This run uses the IHP SG13G2 PDK with a modified .lib file. The gates' delay, capacitance and power values were changed, so the results differ from those of the original IHP SG13G2. The other PDK files (.lef, .gds, wire RC) are unchanged.

### config.mk
export PLATFORM = ihp-sg13g2
export DESIGN_NAME = mem_bus_arbiter
export DESIGN_NICKNAME = d
export VERILOG_FILES = /design/src/rtl/mem_bus_arbiter_pkg.sv /design/src/rtl/mem_bus_arbiter_rr_arbiter.sv /design/src/rtl/mem_bus_arbiter.sv
export SDC_FILE = /design/constraint.sdc
export NUM_CORES = 1
export LEC_CHECK = 0
export BUFFER_PORTS_ARGS = -buffer_cell sg13g2_buf_4
export CORE_UTILIZATION = 44
export DETAILED_ROUTE_END_ITERATION = 7
export LIB_FILES = /design/modified/sg13g2_stdcell_typ_1p20V_25C.lib
export PLACE_DENSITY = 0.77
export SLEW_MARGIN = 20
export SYNTH_ARGS = -nofsm -noshare
export SYNTH_HDL_FRONTEND = slang
export SYNTH_SLANG_ARGS = --single-unit
### constraint.sdc
create_clock -name clk -period 1.26 [get_ports clk]
set_input_delay 0.063 -clock clk [delete_from_list [all_inputs] [get_ports clk]]
set_output_delay 0.063 -clock clk [all_outputs]
set_load 0.03 [all_outputs]
### src/rtl/mem_bus_arbiter_pkg.sv
// Shared types and constants for the memory bus arbiter: default bus widths,
// FSM state encoding and transfer direction values.
package mem_bus_arbiter_pkg;

  localparam int ADDR_WIDTH_DEF = 16;
  localparam int DATA_WIDTH_DEF = 8;

  typedef enum logic [1:0] {
    IDLE    = 2'd0,
    ACCESS  = 2'd1,
    RELEASE = 2'd2
  } state_e;

  localparam logic DIR_READ  = 1'b1;
  localparam logic DIR_WRITE = 1'b0;

endpackage

### src/rtl/mem_bus_arbiter_rr_arbiter.sv
// Combinational round-robin pick: first set request searching upward from
// the slot after the previous winner, wrapping around.
module rr_arbiter #(
  parameter int NUM_REQ = 2,
  parameter int IDX_W   = $clog2(NUM_REQ)
) (
  input  logic [NUM_REQ-1:0] req,
  input  logic [IDX_W-1:0]   ptr,
  output logic [IDX_W-1:0]   winner,
  output logic               any_req
);

  always_comb begin
    logic [IDX_W-1:0] cand;
    // NOTE: every variable written here gets a default first, so no path
    // can leave it unassigned and infer a latch.
    cand   = '0;
    winner = '0;
    // Scan farthest-first so the nearest set request is the last one written.
    for (int k = NUM_REQ; k >= 1; k--) begin
      cand = IDX_W'((int'(ptr) + k) % NUM_REQ);
      if (req[cand]) winner = cand;
    end
  end

  assign any_req = |req;

endmodule

### src/rtl/mem_bus_arbiter.sv
// Round-robin owner of the shared memory bus: grants one requester, runs a
// single bus transaction with a VALID timeout, then releases the bus.
module mem_bus_arbiter
  import mem_bus_arbiter_pkg::*;
#(
  parameter int NUM_REQ    = 2,
  parameter int ADDR_WIDTH = ADDR_WIDTH_DEF,
  parameter int DATA_WIDTH = DATA_WIDTH_DEF,
  parameter int TIMEOUT    = 16
) (
  input  logic                          clk,
  input  logic                          reset,
  input  logic [NUM_REQ-1:0]            req,
  input  logic [NUM_REQ-1:0]            req_rd_wr_bar,
  input  logic [NUM_REQ*ADDR_WIDTH-1:0] req_addr,
  input  logic [NUM_REQ*DATA_WIDTH-1:0] req_wdata,
  output logic [NUM_REQ-1:0]            gnt,
  output logic [NUM_REQ-1:0]            done,
  output logic                          err,
  output logic [DATA_WIDTH-1:0]         rdata,
  output logic [ADDR_WIDTH-1:0]         mem_address,
  output logic [DATA_WIDTH-1:0]         mem_data_out,
  output logic                          mem_data_oe,
  input  logic [DATA_WIDTH-1:0]         mem_data_in,
  output logic                          mem_rd_wr_bar,
  output logic                          mem_cs,
  input  logic                          mem_valid
);

  localparam int IDX_W = $clog2(NUM_REQ);
  localparam int CNT_W = $clog2(TIMEOUT);

  state_e                state_q, state_d;
  logic [IDX_W-1:0]      ptr_q, ptr_d;
  logic [CNT_W-1:0]      cnt_q, cnt_d;
  logic [NUM_REQ-1:0]    gnt_q, gnt_d;
  logic [NUM_REQ-1:0]    done_q, done_d;
  logic                  err_q, err_d;
  logic [DATA_WIDTH-1:0] rdata_q, rdata_d;
  logic [ADDR_WIDTH-1:0] addr_q, addr_d;
  logic [DATA_WIDTH-1:0] wdata_q, wdata_d;
  logic                  rw_q, rw_d;
  logic                  cs_q, cs_d;
  logic                  oe_q, oe_d;

  logic [IDX_W-1:0]      winner;
  logic                  any_req;

  rr_arbiter #(
    .NUM_REQ (NUM_REQ)
  ) u_rr_arbiter (
    .req     (req),
    .ptr     (ptr_q),
    .winner  (winner),
    .any_req (any_req)
  );

  always_comb begin
    state_d = state_q;
    ptr_d   = ptr_q;
    cnt_d   = cnt_q;
    gnt_d   = gnt_q;
    done_d  = '0;
    err_d   = 1'b0;
    rdata_d = rdata_q;
    addr_d  = addr_q;
    wdata_d = wdata_q;
    rw_d    = rw_q;
    cs_d    = cs_q;
    oe_d    = oe_q;

    unique case (state_q)
      IDLE: begin
        if (any_req) begin
          state_d        = ACCESS;
          ptr_d          = winner;
          cnt_d          = '0;
          gnt_d          = '0;
          gnt_d[winner]  = 1'b1;
          cs_d           = 1'b1;
          for (int i = 0; i < NUM_REQ; i++) begin
            if (IDX_W'(i) == winner) begin
              addr_d  = req_addr[i*ADDR_WIDTH +: ADDR_WIDTH];
              wdata_d = req_wdata[i*DATA_WIDTH +: DATA_WIDTH];
              rw_d    = req_rd_wr_bar[i];
            end
          end
          oe_d = (rw_d == DIR_WRITE);
        end
      end

      ACCESS: begin
        // VALID is checked before the timeout so a late slave still wins.
        if (mem_valid) begin
          if (rw_q == DIR_READ) rdata_d = mem_data_in;
          done_d  = gnt_q;
          cs_d    = 1'b0;
          oe_d    = 1'b0;
          state_d = RELEASE;
        end else if (cnt_q == CNT_W'(TIMEOUT - 1)) begin
          done_d  = gnt_q;
          err_d   = 1'b1;
          cs_d    = 1'b0;
          oe_d    = 1'b0;
          state_d = RELEASE;
        end else begin
          cnt_d = cnt_q + CNT_W'(1);
        end
      end

      RELEASE: begin
        gnt_d   = '0;
        state_d = IDLE;
      end

      default: begin
        gnt_d   = '0;
        cs_d    = 1'b0;
        oe_d    = 1'b0;
        state_d = IDLE;
      end
    endcase
  end

  always_ff @(posedge clk) begin
    // NOTE: state registers use non-blocking assignments so every flop
    // samples the pre-edge value of the others, independent of block order.
    if (!reset) begin
      state_q <= IDLE;
      ptr_q   <= IDX_W'(NUM_REQ - 1);
      cnt_q   <= '0;
      gnt_q   <= '0;
      done_q  <= '0;
      err_q   <= 1'b0;
      rdata_q <= '0;
      addr_q  <= '0;
      wdata_q <= '0;
      rw_q    <= DIR_READ;
      cs_q    <= 1'b0;
      oe_q    <= 1'b0;
    end else begin
      state_q <= state_d;
      ptr_q   <= ptr_d;
      cnt_q   <= cnt_d;
      gnt_q   <= gnt_d;
      done_q  <= done_d;
      err_q   <= err_d;
      rdata_q <= rdata_d;
      addr_q  <= addr_d;
      wdata_q <= wdata_d;
      rw_q    <= rw_d;
      cs_q    <= cs_d;
      oe_q    <= oe_d;
    end
  end

  assign gnt           = gnt_q;
  assign done          = done_q;
  assign err           = err_q;
  assign rdata         = rdata_q;
  assign mem_address   = addr_q;
  assign mem_data_out  = wdata_q;
  assign mem_data_oe   = oe_q;
  assign mem_rd_wr_bar = rw_q;
  assign mem_cs        = cs_q;

endmodule

### ihp-sg13g2_excerpts/config.mk
# From ihp-sg13g2/config.mk (excerpt)
# A value set with ?= is a default, which the design's own settings replace.
export DONT_USE_CELLS += \
sg13g2_lgcp_1 \
sg13g2_sighold \
sg13g2_slgcp_1 \
sg13g2_dfrbp_2
export IO_PLACER_V ?= Metal2
export IO_PLACER_H ?= Metal3
export MIN_ROUTING_LAYER    ?= Metal2
export MAX_ROUTING_LAYER    ?= Metal5
### ihp-sg13g2_excerpts/tech.lef
# From ihp-sg13g2/lef/sg13g2_tech.lef (excerpt)
LAYER Metal1
  TYPE ROUTING ;
  DIRECTION HORIZONTAL ;
  PITCH 0.42 ;
  WIDTH 0.16 ;
END Metal1
LAYER Metal2
  TYPE ROUTING ;
  DIRECTION VERTICAL ;
  PITCH 0.48 ;
  WIDTH 0.20 ;
END Metal2
LAYER Metal3
  TYPE ROUTING ;
  DIRECTION HORIZONTAL ;
  PITCH 0.42 ;
  WIDTH 0.20 ;
END Metal3
LAYER Metal4
  TYPE ROUTING ;
  DIRECTION VERTICAL ;
  PITCH 0.48 ;
  WIDTH 0.20 ;
END Metal4
LAYER Metal5
  TYPE ROUTING ;
  DIRECTION HORIZONTAL ;
  PITCH 0.42 ;
  WIDTH 0.20 ;
END Metal5
# From ihp-sg13g2/lef/sg13g2_stdcell.lef (excerpt)
SITE CoreSite
  CLASS CORE ;
  SIZE 0.48 BY 3.78 ;
END CoreSite
### ihp-sg13g2_excerpts/setRC.tcl
# From ihp-sg13g2/setRC.tcl (excerpt)
# kohm/um and pF/um, for estimates until the routed wires are extracted.
set_layer_rc -layer Metal2 -resistance 2.53519E-03 -capacitance 1.69121E-04
set_layer_rc -layer Metal3 -resistance 1.54329E-03 -capacitance 1.82832E-04
set_layer_rc -layer Metal4 -resistance 6.31424E-04 -capacitance 1.66454E-04
set_layer_rc -layer Metal5 -resistance 6.84051E-04 -capacitance 8.57431E-05
set_wire_rc -signal -resistance 2.07259E-03 -capacitance 1.73072E-04
set_wire_rc -clock -resistance 2.48603E-03 -capacitance 1.44812E-04
### ihp-sg13g2_excerpts/modified/cells.lib
/* modified .lib: these are not the original PDK's values */
/* An excerpt, not the whole library; the values are the modified ones that the flow read. It holds,
   for a selection of cell families, the type with the most instances after synthesis (run 1). Some
   cells of the worst setup path after synthesis (run 1) are included. Delay tables are given for
   some arcs of that path, cut to the rows and columns near its slews and loads. Further tables are
   examples, with their first few index points only. Everything else is left out. */
/* /design/modified/sg13g2_stdcell_typ_1p20V_25C.lib (modified) */
library (sg13g2_stdcell_typ_1p20V_25C) {
  delay_model : table_lookup;
  capacitive_load_unit (1,pf);
  leakage_power_unit : "1pW";
  time_unit : "1ns";
  voltage_unit : "1V";
  nom_voltage : 1.2;
  power_lut_template (POWER_7x7ds1) {
    variable_1 : input_transition_time;
    variable_2 : total_output_net_capacitance;
  }
  lu_table_template (TIMING_DELAY_7x7ds1) {
    variable_1 : input_net_transition;
    variable_2 : total_output_net_capacitance;
  }
  power_lut_template (passive_POWER_7x1ds1) {
    variable_1 : input_transition_time;
  }
  cell (sg13g2_a21oi_1) {
    area : 9.072;
    cell_leakage_power : 83.5682;
    pin (Y) {
      direction : "output";
      function : "!((A1*A2)+B1)";
      timing () {
        related_pin : "A1";
        timing_sense : negative_unate;
        timing_type : combinational;
        cell_rise (TIMING_DELAY_7x7ds1) {
          index_1 ("0.0186, 0.0966, 0.174");
          index_2 ("0.001, 0.0234");
          values ( \
            "0.0516012, 0.196573", \
            "0.0799126, 0.232278", \
            "0.0954103, 0.262297" \
          );
        }
      }
      internal_power () {
        related_pin : "B1";
        rise_power (POWER_7x7ds1) {
          index_1 ("0.0186, 0.0966");
          index_2 ("0.001, 0.0234, 0.039");
          values ( \
            "0.00169768, 0.0020364, 0.00200516", \
            "0.00165268, 0.00184801, 0.00188437" \
          );
        }
      }
    }
    pin (A1) {
      direction : "input";
      capacitance : 0.00253169;
      rise_capacitance : 0.00250817;
      fall_capacitance : 0.00255521;
    }
    pin (A2) {
      direction : "input";
      capacitance : 0.00256157;
      rise_capacitance : 0.00260049;
      fall_capacitance : 0.00252265;
    }
    pin (B1) {
      direction : "input";
      capacitance : 0.00241776;
      rise_capacitance : 0.00247699;
      fall_capacitance : 0.00235854;
    }
  }
  cell (sg13g2_and3_1) {
    area : 12.7008;
    cell_leakage_power : 68.9311;
    pin (X) {
      direction : "output";
      function : "(A*B*C)";
      timing () {
        related_pin : "A";
        timing_sense : positive_unate;
        timing_type : combinational;
        cell_rise (TIMING_DELAY_7x7ds1) {
          index_1 ("0.0186, 0.0966, 0.174");
          index_2 ("0.001, 0.0234, 0.039");
          values ( \
            "0.0925974, 0.170473, 0.215755", \
            "0.125351, 0.203753, 0.249331", \
            "0.149194, 0.229177, 0.274778" \
          );
        }
      }
    }
    pin (A) {
      direction : "input";
      capacitance : 0.00218072;
      rise_capacitance : 0.0021746;
      fall_capacitance : 0.00218683;
    }
    pin (B) {
      direction : "input";
      capacitance : 0.00216239;
      rise_capacitance : 0.00219862;
      fall_capacitance : 0.00212617;
    }
    pin (C) {
      direction : "input";
      capacitance : 0.00216933;
      rise_capacitance : 0.00221588;
      fall_capacitance : 0.00212278;
    }
  }
  cell (sg13g2_buf_8) {
    area : 23.5872;
    cell_leakage_power : 380.98;
    pin (X) {
      direction : "output";
      function : "A";
      timing () {
        related_pin : "A";
        timing_sense : positive_unate;
        timing_type : combinational;
        cell_rise (TIMING_DELAY_7x7ds1) {
          index_1 ("0.0186, 0.0966, 0.174");
          index_2 ("0.001, 0.1872");
          values ( \
            "0.0960971, 0.221383", \
            "0.161127, 0.288435", \
            "0.203435, 0.33412" \
          );
        }
      }
    }
    pin (A) {
      direction : "input";
      capacitance : 0.00788052;
      rise_capacitance : 0.00801214;
      fall_capacitance : 0.0077489;
    }
  }
  cell (sg13g2_dfrbpq_1) {
    area : 48.9888;
    cell_leakage_power : 306.31;
    pin (Q) {
      direction : "output";
      function : "IQ";
      timing () {
        related_pin : "CLK";
        timing_sense : non_unate;
        timing_type : rising_edge;
        cell_rise (TIMING_DELAY_7x7ds1) {
          index_1 ("0.0186, 0.0966, 0.174");
          index_2 ("0.001, 0.0234, 0.039");
          values ( \
            "0.256352, 0.363352, 0.43439", \
            "0.317968, 0.425911, 0.49714", \
            "0.360065, 0.46781, 0.53902" \
          );
        }
      }
    }
    pin (CLK) {
      direction : "input";
      capacitance : 0.0025758;
      rise_capacitance : 0.0027615;
      fall_capacitance : 0.00235916;
      internal_power () {
        rise_power (passive_POWER_7x1ds1) {
          index_1 ("0.0186, 0.0966");
          values ( \
            "0.0119305, 0.0115133" \
          );
        }
      }
    }
    pin (D) {
      direction : "input";
      capacitance : 0.00132025;
      rise_capacitance : 0.00131086;
      fall_capacitance : 0.00132964;
    }
    pin (RESET_B) {
      direction : "input";
      capacitance : 0.00473059;
      rise_capacitance : 0.00473983;
      fall_capacitance : 0.00472289;
    }
    ff (IQ,IQN) {
      clear : "RESET_B'";
      clocked_on : "CLK";
      next_state : "D";
    }
  }
  cell (sg13g2_inv_1) {
    area : 5.4432;
    cell_leakage_power : 26.4613;
    pin (Y) {
      direction : "output";
      function : "!(A)";
      timing () {
        related_pin : "A";
        timing_sense : negative_unate;
        timing_type : combinational;
        cell_rise (TIMING_DELAY_7x7ds1) {
          index_1 ("0.0186, 0.0966");
          index_2 ("0.001, 0.0234, 0.039");
          values ( \
            "0.0329035, 0.135835, 0.205019", \
            "0.0637334, 0.203806, 0.275747" \
          );
        }
      }
    }
    pin (A) {
      direction : "input";
      capacitance : 0.00298215;
      rise_capacitance : 0.00303597;
      fall_capacitance : 0.00292834;
    }
  }
  cell (sg13g2_nand2_1) {
    area : 7.2576;
    cell_leakage_power : 34.9356;
    pin (Y) {
      direction : "output";
      function : "!(A*B)";
      timing () {
        related_pin : "B";
        timing_sense : negative_unate;
        timing_type : combinational;
        cell_fall (TIMING_DELAY_7x7ds1) {
          index_1 ("0.174, 0.3294, 0.6408");
          index_2 ("0.001, 0.0234");
          values ( \
            "0.112436, 0.298466", \
            "0.140346, 0.376331", \
            "0.177422, 0.497488" \
          );
        }
      }
      internal_power () {
        related_pin : "B";
        rise_power (POWER_7x7ds1) {
          index_1 ("0.0186, 0.0966, 0.174");
          index_2 ("0.001, 0.0234");
          values ( \
            "0.00218669, 0.00235208", \
            "0.00201568, 0.00219948", \
            "0.0021461, 0.00213035" \
          );
        }
      }
    }
    pin (A) {
      direction : "input";
      capacitance : 0.00279935;
      rise_capacitance : 0.00283981;
      fall_capacitance : 0.00275889;
    }
    pin (B) {
      direction : "input";
      capacitance : 0.00288878;
      rise_capacitance : 0.00300315;
      fall_capacitance : 0.00277439;
    }
  }
  cell (sg13g2_nand2_2) {
    area : 10.8864;
    pin (Y) {
      direction : "output";
      function : "!(A*B)";
      timing () {
        related_pin : "A";
        timing_sense : negative_unate;
        timing_type : combinational;
        cell_fall (TIMING_DELAY_7x7ds1) {
          index_1 ("0.174, 0.3294");
          index_2 ("0.001, 0.0468");
          values ( \
            "0.0918983, 0.312881", \
            "0.11603, 0.398874" \
          );
        }
      }
    }
    pin (A) {
      direction : "input";
      capacitance : 0.00542387;
      rise_capacitance : 0.00551369;
      fall_capacitance : 0.00533406;
    }
    pin (B) {
      direction : "input";
      capacitance : 0.00554174;
      rise_capacitance : 0.00577374;
      fall_capacitance : 0.00530973;
    }
  }
  cell (sg13g2_nor2_1) {
    area : 7.2576;
    cell_leakage_power : 30.6817;
    pin (Y) {
      direction : "output";
      function : "!(A+B)";
    }
    pin (A) {
      direction : "input";
      capacitance : 0.00270621;
      rise_capacitance : 0.00268084;
      fall_capacitance : 0.00273157;
    }
    pin (B) {
      direction : "input";
      capacitance : 0.00259796;
      rise_capacitance : 0.00266357;
      fall_capacitance : 0.00253235;
    }
  }
  cell (sg13g2_nor2_2) {
    area : 10.8864;
    pin (Y) {
      direction : "output";
      function : "!(A+B)";
      timing () {
        related_pin : "B";
        timing_sense : negative_unate;
        timing_type : combinational;
        cell_rise (TIMING_DELAY_7x7ds1) {
          index_1 ("0.174, 0.3294");
          index_2 ("0.0234, 0.039");
          values ( \
            "0.223026, 0.293146", \
            "0.282896, 0.368028" \
          );
        }
      }
    }
    pin (A) {
      direction : "input";
      capacitance : 0.00516495;
      rise_capacitance : 0.00512426;
      fall_capacitance : 0.00520565;
    }
    pin (B) {
      direction : "input";
      capacitance : 0.00498784;
      rise_capacitance : 0.0051185;
      fall_capacitance : 0.00485718;
    }
  }
  cell (sg13g2_o21ai_1) {
    area : 9.072;
    cell_leakage_power : 64.5864;
    pin (Y) {
      direction : "output";
      function : "!((A1+A2)*B1)";
      timing () {
        related_pin : "A1";
        timing_sense : negative_unate;
        timing_type : combinational;
        cell_rise (TIMING_DELAY_7x7ds1) {
          index_1 ("0.0186, 0.0966, 0.174");
          index_2 ("0.001, 0.0234");
          values ( \
            "0.078873, 0.26388", \
            "0.112511, 0.302118", \
            "0.134383, 0.334843" \
          );
        }
      }
    }
    pin (A1) {
      direction : "input";
      capacitance : 0.0023938;
      rise_capacitance : 0.00245957;
      fall_capacitance : 0.00232803;
    }
    pin (A2) {
      direction : "input";
      capacitance : 0.00237183;
      rise_capacitance : 0.00250455;
      fall_capacitance : 0.0022391;
    }
    pin (B1) {
      direction : "input";
      capacitance : 0.00227884;
      rise_capacitance : 0.00234273;
      fall_capacitance : 0.00221494;
    }
  }
  cell (sg13g2_or2_2) {
    area : 10.8864;
    cell_leakage_power : 117.683;
    pin (X) {
      direction : "output";
      function : "(A+B)";
      timing () {
        related_pin : "A";
        timing_sense : positive_unate;
        timing_type : combinational;
        cell_rise (TIMING_DELAY_7x7ds1) {
          index_1 ("0.0186, 0.0966");
          index_2 ("0.001, 0.0468, 0.078");
          values ( \
            "0.0958715, 0.198989, 0.261851", \
            "0.155696, 0.25992, 0.322757" \
          );
        }
      }
    }
    pin (A) {
      direction : "input";
      capacitance : 0.00262802;
      rise_capacitance : 0.00261548;
      fall_capacitance : 0.00264057;
    }
    pin (B) {
      direction : "input";
      capacitance : 0.00244348;
      rise_capacitance : 0.00249955;
      fall_capacitance : 0.00238741;
    }
  }
  cell (sg13g2_tiehi) {
    area : 7.2576;
    cell_leakage_power : 48.1949;
    pin (L_HI) {
      direction : "output";
      function : "1";
    }
  }
  cell (sg13g2_xnor2_1) {
    area : 14.5152;
    cell_leakage_power : 103.227;
    pin (Y) {
      direction : "output";
      function : "!(A^B)";
      timing () {
        related_pin : "A";
        timing_sense : non_unate;
        timing_type : combinational;
        cell_rise (TIMING_DELAY_7x7ds1) {
          index_1 ("0.0186, 0.0966");
          index_2 ("0.001, 0.0234");
          values ( \
            "0.0625555, 0.214377", \
            "0.0942285, 0.25137" \
          );
        }
      }
    }
    pin (A) {
      direction : "input";
      capacitance : 0.00573423;
      rise_capacitance : 0.00576808;
      fall_capacitance : 0.00570037;
    }
    pin (B) {
      direction : "input";
      capacitance : 0.00519008;
      rise_capacitance : 0.0052118;
      fall_capacitance : 0.00516835;
    }
  }
}
Results with the modified .lib:
# Word level (Yosys, flattened, before mapping)
# Index checks and enable logic that the tools add are counted.
[op_classes] addsub=3 mul=0 div=0 magnitude_cmp=4 n_eq_ne=7 n_shift=0 n_mux=32 bitwise=4 reduce_logical=12
[op_table] operator="$mux W16" n=1
[op_table] operator="$mux W1" n=15
[op_table] operator="$mux W2" n=6
[op_table] operator="$mux W4" n=3
[op_table] operator="$mux W8" n=1
[op_table] operator="$pmux W2 S2" n=2
[op_table] operator="$pmux W4 S2" n=1
[op_table] operator="$reduce_and A2 Y1" n=4
[op_table] operator="$lt A1 B2 Y1 const B" n=3
[op_table] operator="$ne A2 B2 Y1 const B" n=3
[op_table] operator="$pmux W1 S3" n=2
[op_table] operator="$reduce_and A3 Y1" n=2
[op_table] operator="$add A4 B1 Y4 const B" n=1
[op_table] operator="$eq A4 B4 Y1 const B" n=1
[op_table] operator="$not A1 Y1" n=4
[op_table] operator="$reduce_and A4 Y1" n=1
[op_table] operator="$ne A3 B3 Y1 const B" n=1
[op_table] operator="$reduce_or A3 Y1" n=1
[op_table] operator="$add A1 B1 Y1 const B" n=2
[op_table] operator="$eq A2 B1 Y1 const B" n=1
[op_table] operator="$eq A2 B2 Y1 const B" n=1
[op_table] operator="$logic_not A2 Y1" n=1
[op_table] operator="$reduce_bool A2 Y1" n=1
[op_table] operator="$reduce_or A2 Y1" n=1
[op_table] operator="3 further kinds" n=3
[word_totals] ff_bits=47 latchBits=0 ram_bits=0 rom_bits=0 input_bits=63 out_inout_bits=40 mem_count=0

# Logic depth before layout (Yosys ltp)
# Gate-level depths: netlist (run 1).
[depth] depth_word=11 ltp_mapped=6 ltp_nobuf=4

# Modules after synthesis
# From an unflattened synthesis (run 1), not the netlist that was laid out.
[unflattened] hier_cells=239 hier_area_um2=4476.1
[modules_own_cells] module="mem_bus_arbiter" instances=1 cells_each=236 area_each_um2=4452.5
[modules_own_cells] module="rr_arbiter" instances=1 cells_each=3 area_each_um2=23.6

# Worst setup path before layout (run 1)
# OpenSTA, ideal clock, no wires.
[synth_path] path_type="register -> register" from="reg rw_q (netlist: mem_rd_wr_bar)" to="reg rdata_q[0] (netlist: rdata[0])" arrival_time_ns=1.072 t_required_ns=1.046 setup_slack_ns=-0.026 stages_incl_launch_ff=5 period_less_slack_ns=1.286 cell_sequence="dfrbpq_1 nand2_2 nor2_2 nand2_1 a21oi_1"
[synth_via] elab_chain_len=1
[synth_lines] item="from (decl)" line_no="mem_bus_arbiter.sv:42" text="logic rw_q, rw_d;"
[synth_lines] item="from (signal assigned)" line_no="mem_bus_arbiter.sv:151" text="rw_q <= rw_d;"
[synth_lines] item="$reduce_and A3 Y1 (no line)"
[synth_lines] item="to (signal assigned)" line_no="mem_bus_arbiter.sv:148" text="rdata_q <= rdata_d;"
[synth_lines] item="to (decl)" line_no="mem_bus_arbiter.sv:39" text="logic [DATA_WIDTH-1:0] rdata_q, rdata_d;"
# Every way passes these cells.
# A chain may end at the register's enable or synchronous reset.

# Worst setup path after layout (run 1)
[layout_path] from="reg state_q[1]" to="reg rdata_q[5] (netlist: rdata[5])"
[layout_via] elab_chain_len=2
[layout_lines] item="from (decl)" line_no="mem_bus_arbiter.sv:33" text="state_e state_q, state_d;"
[layout_lines] item="from (signal assigned)" line_no="mem_bus_arbiter.sv:142" text="state_q <= state_d;"
[layout_lines] item="$eq A2 B1 Y1" line_no="mem_bus_arbiter.sv:72" text="unique case (state_q)"
[layout_lines] item="$reduce_and A3 Y1 (no line)"
# Every way passes these cells.

# Cells and area after synthesis (run 1), for the excerpt's cell types
[synth_cells_by_type] cell_type="dfrbpq_1" n=47 total_area_um2=2302.5
[synth_cells_by_type] cell_type="a21oi_1" n=39 total_area_um2=353.8
[synth_cells_by_type] cell_type="nand2_1" n=25 total_area_um2=181.4
[synth_cells_by_type] cell_type="nand2_2" n=11 total_area_um2=119.8
[synth_cells_by_type] cell_type="o21ai_1" n=11 total_area_um2=99.8
[synth_cells_by_type] cell_type="buf_8" n=7 total_area_um2=165.1
[synth_cells_by_type] cell_type="inv_1" n=7 total_area_um2=38.1
[synth_cells_by_type] cell_type="nor2_1" n=5 total_area_um2=36.3
[synth_cells_by_type] cell_type="and3_1" n=3 total_area_um2=38.1
[synth_cells_by_type] cell_type="nor2_2" n=3 total_area_um2=32.7
[synth_cells_by_type] cell_type="xnor2_1" n=1 total_area_um2=14.5
[synth_cells_by_type] cell_type="or2_2" n=1 total_area_um2=10.9
[synth_cells_by_type] cell_type="tiehi" n=1 total_area_um2=7.3
[synth_cells_by_type] cell_type="types not in the excerpt (16)" n=61 total_area_um2=663.2
[synth_cells_by_type] cell_type="total" n=222 total_area_um2=4063.4

# Cell delays on the worst setup path before layout (run 1)
# OpenSTA, ideal clock, no wires.
[synth_launch] path_type="register -> register" launch_clock_arrival_ns=0.0000
[synth_path_arcs] cell_type="dfrbpq_1" arc="CLK->Q" edge_in_out="rise->rise" in_slew_ns=0.0000 output_load_pF=0.0377 cell_delay_ns=0.4136
[synth_path_arcs] cell_type="nand2_2" arc="A->Y" edge_in_out="rise->fall" in_slew_ns=0.2631 output_load_pF=0.0228 cell_delay_ns=0.2276
[synth_path_arcs] cell_type="nor2_2" arc="B->Y" edge_in_out="fall->rise" in_slew_ns=0.1784 output_load_pF=0.0240 cell_delay_ns=0.2275
[synth_path_arcs] cell_type="nand2_1" arc="B->Y" edge_in_out="rise->fall" in_slew_ns=0.1932 output_load_pF=0.0026 cell_delay_ns=0.1292
[synth_path_arcs] cell_type="a21oi_1" arc="A1->Y" edge_in_out="fall->rise" in_slew_ns=0.0738 output_load_pF=0.0013 cell_delay_ns=0.0737
[synth_path_end] arrival_time_ns=1.0717 t_required_ns=1.0461 setup_slack_ns=-0.0256

Results with the modified .lib:
==> run summary, run 1 <==
min-delay src: mem_valid
vias in the first global route: 2,486
core area: 0.00903 sq mm
die outline width: 131 um
Vias: 2,385
Hold Crit Class: input port to flop
Worst Path Max Fanout: 8
Detailed Route WL: 11,400 um
clock sink count: 47
WP data required: 1.46 ns
TritonCTS clock tree: done
Antenna Nets Post-Route: 0
Final setup violation count: 41
clock buffer depth: 2
ant diodes: 0
fin. max-slew vios: 0
YS warnings: 1
post-synth top area share: 56.7%
io pins: 103
Util after Layout: 81.1%
area added between synthesis and finish: 80.0%
port bufs: 102
Worst Hold Path EP: cnt_q[1]
cells on worst reg2reg path: 4
CTS Root Cell: buf_4
DP HPWL: 7600 um
DRT Pass-1 Iters: 4
WHS: 0.0335 ns
PwrDens: 479 mW/mm^2
Setup WS post-layout: -0.164 ns
P_leak: 125 nW
tap cells: 0
number of H-tree levels: 3
reg-to-reg slack, setup: -0.16 ns
CP endpoint kind: flop
Post-Place Worst Slack: -0.982 ns
Synth cell types: 29
Final Net Count: 523
Skew-Pair Late Insertion Delay: 0.42 ns
Hold Path Cell Cnt: 4
Worst VDD drop: 0.00336 V
CP Class: flop to flop
Row Count: 25
Max Clock Freq: 702 MHz
die footprint: 0.0172 sq mm
reg2reg start: state_q[1]
RSZ-0062 raised after global routing: yes
vias per inst: 5.14
antenna violations before repair: 0
Yosys top cell by area: dfrbpq_1
gpl congestion: 0.516
Yosys reg bits: 47
fin crit period: 1.42 ns
drt wl/cell: 24.5 um
Max Cap Violations: 0
Clock Skew: 0.0134 ns
sequential area share after synthesis: 56.7%
critical path arrival: 1.62 ns
Die H: 131 um
Worst-path clk slew: 0.09 ns
final worst-path cycle share: 113%
gr ovfl total: 0
GRT Total Usage: 9.14%
share of layout cells above drive strength 1: 37.3%
largest net degree at the start of global routing: 9
initial drt markers: 161
global-route wire length before repair: 17,300 um
RR Endpoint: rdata[5]
Slew headroom: 88.2%
status: complete, but fails checks
Initial Util: 45.0%
failing checks: negative setup slack
synth top area cells: dfrbpq_1, a21oi_1, a22oi_1, nand2_1, buf_8
drt drc: 0
syn_area_per_cell: 18.3 sq um
final hold violations: 0
max-fanout violation count: 0
commonest cells after routing, fill and taps aside: buf_4, dlygate4sd3_1, tiehi
Startpoint Class: flop
Least-Margin Pin Slew: 0.295 ns
TritonCTS Buffers: 9
commonest non-fill, non-tap cell in the layout: buf_4
Synth Cell Area: 0.00406 sq mm
Synth Instances: 222
-- timing repair --
item | 4_1_cts | 5_1_grt
endpoints found under the hold margin | 35 | 1
setup endpoints to repair | 43 | 45
gates resized for setup | 24 | 20
setup buffers | 6 | 1
hold buffers | 57 | 1
pin swaps | 30 | 22
-- layout make-up --
cell class | instances | area (sq um)
fillers | 332 | 1710
repair buffers | 196 | 2910
clock buffers | 14 | 167
inverters | 7 | 38.1
tie cells | 47 | 341
flip-flops and latches | 47 | 2310
multi-input cells | 152 | 1540
clock inverters | 1 | 5.44
-- through the flow --
| step | area, sq um | TNS [ns] | total power [mW] | instances |
|---|---|---|---|---|
| detailed placement | 5930 | -12.11 | 2.87 | 385 |
| floorplan | 4420 | 0 | 2.66 | 268 |
| global route | 7320 | -7.63 | 3.64 | 464 |
| global placement | 5910 | -1.75 | 2.86 | 383 |
| finish | 7320 | -3.79 | 3.51 | 464 |
| CTS | 7210 | -2.87 | 3.50 | 462 |
-- worst max path at each step --
| stage | from | endpoint | slack [ns] | depth (start not counted) |
|---|---|---|---|---|
| global placement | state_q[1] | cnt_q[2] | -0.08 | 4 |
| detailed placement | state_q[0] | mem_address[15] | -0.98 | 7 |
| global route | state_q[0] | mem_data_out[7] | -0.24 | 6 |
| CTS | state_q[1] | mem_data_out[7] | -0.13 | 6 |
| floorplan | state_q[0] | mem_address[1] | 0.01 | 6 |
| finish | state_q[1] | rdata[5] | -0.16 | 4 |
-- kinds of logic after synthesis --
group	after synthesis	share of synthesized area, %
flops	47	56.7
simple gates	77	17.5
xor+xnor	1	0.357
other cells	1	0.179
buf+inv	22	7.64
compound gates	74	17.6
-- registers in the layout, summed over array words and instances, names as in the netlist --
signal         flops
done               2
gnt                2
state_q            2
cnt_q              4
rdata              8
mem_data_oe        1
ptr_q              1
mem_cs             1
mem_rd_wr_bar      1
mem_data_out       8
mem_address       16
err                1
-- critical path, cell delays in order (launching register included) --
cell and delay, ns:
dfrbpq_2 0.34, nand2b_2 0.26, nor2_2 0.32, nand2_2 0.16, a21oi_1 0.13
-- synth_stat cells --
cell and number:
nor2_1 5, dfrbpq_1 47, tiehi 1, buf_8 7
nand3b_1 3, nor2b_1 1, and2_1 3, inv_1 7
buf_1 4, or2_2 1, a21o_1 1, buf_4 1
and3_1 3, nor3_1 3, xnor2_1 1, nor3_2 1
o21ai_1 11, nor2_2 3, buf_2 2, a21oi_1 39
and4_1 1, nand2b_2 1, buf_16 1, nand2_2 11
nand2_1 25, nand3_1 13, a22oi_1 23, nand2b_1 2
nor4_1 1
-- where the power goes --
| group | internal (mW) | total (mW) | switching [mW] |
|---|---|---|---|
| sequential | 2.29 | 2.33 | 0.0393 |
| clock | 0.212 | 0.534 | 0.323 |
| combinational | 0.312 | 0.646 | 0.334 |
| total | 2.81 | 3.51 | 0.696 |
-- layer usage --
| metal | share of wire [%] | wire length, um | up-vias | track usage, % |
|---|---|---|---|---|
| Metal2 | 62 | 7100 | 1072 | 27.4 |
| Metal1 | - | - | 1248 | - |
| Metal4 | 3.0 | 341 | 0 | 0.193 |
| Metal5 | 0 | 0 | - | 0 |
| Metal3 | 35 | 3940 | 65 | 11.2 |
No activity file was read; power rests on OpenSTA's default activity.
==> run 2, diff against run 1 <==
- BUFFER_PORTS_ARGS: -buffer_cell sg13g2_buf_4 -> unset
- CORE_UTILIZATION: 44 -> 55
- DONT_BUFFER_PORTS: unset -> 1
Results with the modified .lib:
==> run 2 against run 1 <==
  * The run ends with negative hold slack, negative setup slack unresolved
  * Critical path type unchanged
  * Via count is 0.25% higher
  * Highest routed layer unchanged
  * Flip-flop and latch count stayed put
  * Final cell count is 14% lower
  * Clock power is 0.9% lower
==> run summary, run 2 (synthesized netlist as in run 1, its figures left out) <==
port bufs: 0 (was 102)
Least-Margin Pin Slew: 0.328 ns (was 0.295 ns)
Setup WS post-layout: -0.226 ns (was -0.164 ns)
Die H: 121 um (was 131 um)
Clock Skew: 0.0113 ns (was 0.0134 ns)
CP endpoint kind: flop (unchanged)
critical path arrival: 1.71 ns (was 1.62 ns)
clock sink count: 47 (unchanged)
initial drt markers: 133 (was 161)
DRT Pass-1 Iters: 4 (unchanged)
io pins: 103 (unchanged)
share of layout cells above drive strength 1: 15.4% (was 37.3%)
Startpoint Class: flop (unchanged)
wl on Metal2: 6030 um (was 7100 um)
vias in the first global route: 2,313 (was 2,486)
TritonCTS clock tree: done (unchanged)
CP Class: flop to flop (unchanged)
Row Count: 22 (was 25)
WP data required: 1.49 ns (was 1.46 ns)
Metal3 routed WL: 4430 um (was 3940 um)
commonest cells after routing, fill and taps aside: buf_1, dlygate4sd3_1, tiehi (was buf_4, dlygate4sd3_1, tiehi)
die footprint: 0.0146 sq mm (was 0.0172 sq mm)
RSZ-0062 raised after global routing: yes (unchanged)
Metal4 wire length: 849 um (was 341 um)
placed inst area: 0.00471 sq mm (was 0.00593 sq mm)
largest net degree at the start of global routing: 15 (was 9)
vias per inst: 6.02 (was 5.14)
area added between synthesis and finish: 47.4% (was 80.0%)
number of H-tree levels: 3 (unchanged)
status: complete, but fails checks (unchanged)
Detailed Route WL: 11,300 um (was 11,400 um)
max reg flops: 16 (unchanged)
Max Cap Violations: 0 (unchanged)
final hold violations: 7 (was 0)
Worst Path Max Fanout: 6 (was 8)
drt wl/cell: 28.5 um (was 24.5 um)
failing checks: negative hold slack, negative setup slack (was negative setup slack)
commonest non-fill, non-tap cell in the layout: buf_1 (was buf_4)
PwrDens: 563 mW/mm^2 (was 479 mW/mm^2)
P_leak: 82.5 nW (was 125 nW)
Worst VDD drop: 0.00734 V (was 0.00336 V)
CTS Root Cell: buf_4 (unchanged)
Vias: 2,391 (was 2,385)
Max Clock Freq: 673 MHz (was 702 MHz)
Final setup violation count: 45 (was 41)
Final Net Count: 456 (was 523)
core area: 0.00711 sq mm (was 0.00903 sq mm)
TritonCTS Buffers: 9 (unchanged)
die outline width: 121 um (was 131 um)
final worst-path cycle share: 118% (was 113%)
Filler cells: 236 (was 332)
antenna violations before repair: 0 (unchanged)
Skew-Pair Late Insertion Delay: 0.41 ns (was 0.42 ns)
fin. max-slew vios: 0 (unchanged)
max-fanout violation count: 0 (unchanged)
gpl congestion: 0.527 (was 0.516)
GRT Total Usage: 10.6% (was 9.14%)
clock buffer depth: 2 (unchanged)
DP HPWL: 7160 um (was 7600 um)
fin crit period: 1.49 ns (was 1.42 ns)
Slew headroom: 86.9% (was 88.2%)
ant diodes: 0 (unchanged)
gr ovfl total: 0 (unchanged)
Antenna Nets Post-Route: 0 (unchanged)
Hold Crit Class: input port to flop (unchanged)
tap cells: 0 (unchanged)
reg-to-reg slack, setup: -0.23 ns (was -0.16 ns)
Initial Util: 57.2% (was 45.0%)
WHS: -0.251 ns (was 0.0335 ns)
Worst-path clk slew: 0.08 ns (was 0.09 ns)
drt drc: 0 (unchanged)
global-route wire length before repair: 16,800 um (was 17,300 um)
fin area: 0.00599 sq mm (was 0.00732 sq mm)
## run 2: cell count changes in the layout (fill, tap and decap cells not counted), moves of 2 or more
cell,change
nand2_2,-3
buf_8,+2
buf_4,-105
nand2_1,+3
a21oi_1,+4
a21oi_2,-4
buf_1,+40
buf_16,-2
## run 2: critical path, cell delays in order (launching register included)
cell and delay (ns):
dfrbpq_2 0.35, nor2_2 0.15, nand2_2 0.28, buf_1 0.27, a22oi_1 0.16, a21oi_1 0.10
## run 2: routing by layer
metal / share of wire (%) / track usage, % / vias to the layer above
Metal3: 39 / 14.4 / 149
Metal4: 7.5 / 0.458 / 0
Metal1: - / - / 1118
Metal5: 0 / 0 / -
Metal2: 53 / 29.3 / 1124
## run 2: worst paths after layout
path	startpoint	to	cells after the start
worst min-delay path	reset	ptr_q	1
worst max register to register	state_q[0]	mem_address[1]	5
worst max-delay path	state_q[0]	mem_address[1]	5
worst min register to register	rdata[1]	rdata[1]	2
## run 2: repair_timing
action                                 in CTS  in global routing
hold buffers                               54                  3
resized for setup                          19                 13
setup buffers                               2                  0
pin swaps                                  46                 11
endpoints found under the hold margin      43                  7
setup endpoints to repair                  46                 47
## run 2: power breakdown
part,total [mW],internal [mW],switching [mW]
sequential,2.33,2.29,0.0401
clock,0.529,0.212,0.317
combinational,0.518,0.200,0.318
## run 2: layout make-up
cell class                      count  area, sq um  area share (%)
Tie cell                           47          341            5.69
Timing Repair Buffer              129         1610            26.9
Clock buffer                       14          167            2.79
Sequential cell                    47         2310            38.6
Inverter                            7         38.1           0.636
Clock inverter                      1         5.44          0.0909
Multi-Input combinational cell    152         1520            25.4
## run 2: through the flow
stage                     setup TNS [ns]  cells  total power, mW  utilization [%]  setup WS (ns)
after floorplan                        0    268             2.66                -         0.0120
after global placement             -1.87    323             2.73             66.3        -0.0999
after detailed placement           -3.93    323             2.74             66.3         -0.166
after CTS                          -3.97    394             3.33             82.7         -0.141
after global routing              -11.33    397             3.48             84.3         -0.329
final                              -6.61    397             3.38             84.3         -0.226
==> run 3, diff against run 2 <==
- ABC_AREA: unset -> 1
- GPL_ROUTABILITY_DRIVEN: unset -> 0
- PLACE_DENSITY: 0.77 -> 0.79
Results with the modified .lib:
==> run 3 against run 2 <==
  * The flow now stops in global routing (5_1_grt)
  * Synthesized cell count increased by 1.4%
  * Synthesized area decreased by 4.2%
==> run summary, run 3 <==
DP HPWL: 7090 um (was 7160 um)
port bufs: 0 (unchanged)
Post-Place Worst Slack: -0.453 ns (was -0.166 ns)
post-synth top area share: 59.1% (was 56.7%)
Synth cell types: 22 (was 29)
status: aborted with a tool error (was complete, but fails checks)
clock buffer depth: 2 (unchanged)
Synth Cell Area: 0.00389 sq mm (was 0.00406 sq mm)
grt repair worst endpoint: mem_address[6]$_SDFFE_PN0P_/D
sequential area share after synthesis: 59.1% (was 56.7%)
Row Count: 21 (was 22)
antenna violations before repair: 0
CTS Root Cell: buf_4 (unchanged)
synth top area cells: dfrbpq_1, a21oi_1, a22oi_1, nand2_1, inv_1 (was dfrbpq_1, a21oi_1, a22oi_1, nand2_1, buf_8)
TritonCTS Buffers: 9 (unchanged)
syn_area_per_cell: 17.3 sq um (was 18.3 sq um)
Yosys reg bits: 47 (unchanged)
Tool Error: [ERROR DPL-0033] detailed placement checks failed during check placement.
YS warnings: 1 (unchanged)
most frequent cells after synthesis: a21oi_1, dfrbpq_1, a22oi_1 (was dfrbpq_1, a21oi_1, nand2_1)
die outline width: 119 um (was 121 um)
Die H: 119 um (was 121 um)
io pins: 103 (unchanged)
Synth Instances: 225 (was 222)
placed cells: 333 (was 323)
WEP type: sequential cell input
Initial Util: 58.7% (was 57.2%)
most common flop cell mapped by yosys: dfrbpq_1 (unchanged)
Yosys top cell by area: dfrbpq_1 (unchanged)
largest net degree at the start of global routing: 13
placed inst area: 0.00468 sq mm (was 0.00471 sq mm)
number of H-tree levels: 3 (unchanged)
clock sink count: 47 (unchanged)
Last stage: global routing (5_1_grt)
[run 3: cells by family after synthesis]
logic type / after synthesis / synth area share [%]
buffers and inverters: 37 / 7.41
DFF: 47 / 59.1
other: 1 / 0.186
AOI/OAI and AO/OA: 83 / 20.6
and+or+nand+nor: 57 / 12.6
[run 3: what timing repair did]
action / in CTS
resized for setup: 46
setup buffers: 7
pin swaps: 21
hold buffers: 62
hold endpoints to repair: 40
setup endpoints to repair: 47
[run 3: through the flow]
| stage | TNS (ns) | hold slack (ns) | util, % |
|---|---|---|---|
| after floorplan | -5.42 | 0.161 | - |
| after detailed placement | -14.42 | 0.173 | 70.6 |
| after global placement | -11.54 | 0.168 | 70.6 |
| after CTS | -10.54 | 0.0310 | 93.3 |
==> run 4, diff against run 3 <==
- CORE_UTILIZATION: 55 -> 40
- PLACE_DENSITY: 0.79 -> unset
- PLACE_DENSITY_LB_ADDON: unset -> 0.15
- clock period: 1.26 -> 1.64 ns (I/O delays scaled with it)
Results with the modified .lib:
==> run 4 against run 3 <==
  * The run now ends clean
  * Synthesized area unchanged
  * Synthesized cell count unchanged
==> run summary, run 4 <==
status: finished, final reports clean (was aborted with a tool error)
commonest cells after routing, fill and taps aside: dlygate4sd3_1, tiehi, dfrbpq_1
post-synth top area share: 59.1% (unchanged)
CP endpoint kind: flop
most common flop cell mapped by yosys: dfrbpq_1 (unchanged)
Synth cell types: 22 (unchanged)
Hold Crit Class: input port to flop
XOR/XNOR Fraction of Synth Area: 0% (unchanged)
max-fanout violation count: 0
main combinational cell family by area after synthesis: compound AO/OA/AOI/OAI gates (unchanged)
final hold violations: 0
PwrDens: 450 mW/mm^2
simple-gate portion of the synthesized area: 12.6% (unchanged)
Skew-Pair Late Insertion Delay: 0.44 ns
Yosys reg bits: 47 (unchanged)
RR Endpoint: mem_address[11]
Hold Path Cell Cnt: 4
placed inst area: 0.00432 sq mm (was 0.00468 sq mm)
Worst Path Max Fanout: 8
ant diodes: 0
P_leak: 201 nW
vias in the first global route: 2,047
share of layout cells above drive strength 1: 21.2%
cells on worst reg2reg path: 8
antenna violations before repair: 0
Yosys top cell by area: dfrbpq_1 (unchanged)
largest net degree at the start of global routing: 13
CP max-delay cell: dfrbpq_2
vias per inst: 5.47
core area: 0.00930 sq mm
Least-Margin Pin Slew: 0.320 ns
drt wl/cell: 28.5 um
clock sink count: 47 (unchanged)
area occupied by multi-input gates: 0.00145 sq mm
sequential area share after synthesis: 59.1% (unchanged)
clock buffer depth: 2 (unchanged)
compound-cell area share of the yosys netlist: 20.6% (unchanged)
WP buf/inv: 3
initial drt markers: 71
CP Class: flop to flop
TritonCTS clock tree: done
CP delay by family, top: simple AND/OR/NAND/NOR gates
Worst Hold Path EP: mem_data_oe
TritonCTS Buffers: 9 (unchanged)
Initial Util: 41.9% (was 58.7%)
most used cell, CP: nor2_2
max reg flops: 16
die footprint: 0.0179 sq mm
Max Cap Violations: 0
Setup WS post-layout: 0.00679 ns
commonest non-fill, non-tap cell in the layout: dlygate4sd3_1
final worst-path cycle share: 99.6%
Slew headroom: 87.2%
WP data required: 1.86 ns
fin crit period: 1.63 ns
fin. max-slew vios: 0
Max stage delay on crit path: 0.35 ns
Clock Skew: 0.0115 ns
Max Clock Freq: 612 MHz
die outline width: 134 um (was 119 um)
global-route wire length before repair: 14,700 um
multiplexer share of the synthesized area: 0% (unchanged)
tap cells: 0
Worst-path clk slew: 0.09 ns
fin area: 0.00574 sq mm
CTS Root Cell: buf_4 (unchanged)
DRT Pass-1 Iters: 4
register area: 0.00231 sq mm
GRT Total Usage: 7.72%
io pins: 103 (unchanged)
number of H-tree levels: 3 (unchanged)
Antenna Nets Post-Route: 0
port bufs: 0 (unchanged)
synth top area cells: dfrbpq_1, a21oi_1, a22oi_1, nand2_1, inv_1 (unchanged)
DP HPWL: 6570 um (was 7090 um)
area added between synthesis and finish: 47.4%
reg-to-reg slack, setup: 0.007 ns
syn_area_per_cell: 17.3 sq um (unchanged)
Worst VDD drop: 0.00305 V
min-delay src: req_rd_wr_bar[0]
Filler cells: 467
RSZ-0062 raised after global routing: yes
Vias: 1,957
Util after Layout: 61.7%
Post-Place Worst Slack: -0.0661 ns (was -0.453 ns)
crit-path cells: nor2_2 -> inv_4 -> nor2_2 -> inv_2 -> nor2_2 -> buf_8 -> nand2_2 -> a21oi_2
Startpoint Class: flop
Synth Cell Area: 0.00389 sq mm (unchanged)
Row Count: 25 (was 21)
critical path arrival: 1.85 ns
Final Net Count: 422
Detailed Route WL: 10,200 um
drt drc: 0
Final setup violation count: 0
Die H: 134 um (was 119 um)
YS warnings: 1 (unchanged)
reg2reg start: state_q[1]
Synth Instances: 225 (unchanged)
gr ovfl total: 0
most frequent cells after synthesis: a21oi_1, dfrbpq_1, a22oi_1 (unchanged)
## run 4: metal layers
metal   global-route usage (%)  vias to the layer above  wire length [um]
Metal1                       -                     1025                 -
Metal2                    21.0                      895              6010
Metal3                    10.9                       37              3900
Metal4                   0.315                        0               271
Metal5                       0                        -                 0
## run 4: tightest hold or removal path: cells and delay by family
kind,cells,cell delay [ns]
and+or+nand+nor,2,0.16
AOI/OAI and AO/OA,2,0.15
## run 4: cells by family after synthesis
family / after synthesis
other cells: 1
buf+inv: 37
compound gates: 83
simple gates: 57
flops: 47
## run 4: through the flow
stage	hold slack [ns]	setup TNS, ns	cells	power (mW)
floorplan	0.180	0	271	2.04
global placement	0.206	-0.0497	282	2.11
detailed placement	0.205	-0.104	282	2.11
CTS	0.00504	0	354	2.54
global route	0.0111	-1.21	358	2.68
finish	0.0164	0	358	2.58
## run 4: area by class of cell
type | count | share of cell area [%]
sequential | 47 | 40.2
multi-input combinational | 140 | 25.2
timing repair buffer | 90 | 23.8
tie | 47 | 5.94
inverter | 24 | 2.43
clock buffer | 9 | 2.28
clock inverter | 1 | 0.0948
## run 4: worst max-delay path by stage
stage	start	end	slack [ns]	cells past startpoint
after global routing	state_q[0]	mem_address[11]	-0.09	8
after floorplan	state_q[1]	mem_address[11]	0.16	8
after detailed placement	state_q[1]	cnt_q[3]	-0.07	8
after global placement	state_q[1]	cnt_q[3]	-0.05	8
after CTS	state_q[1]	mem_address[1]	0.0005	8
final	state_q[1]	mem_address[11]	0.007	8
## run 4: timing repair
action | in CTS | in global routing
pin swaps | 1 | 15
resized for setup | 7 | 48
setup endpoints to repair | 23 | 42
setup buffers | 3 | 2
hold endpoints to repair | 42 | 0
hold buffers | 59 | 0
gates cloned | 0 | 0
## run 4: power breakdown
| part | switching [mW] | internal, mW |
|---|---|---|
| clock network | 0.237 | 0.139 |
| logic | 0.170 | 0.149 |
| registers | 0.112 | 1.77 |
| total | 0.519 | 2.06 |
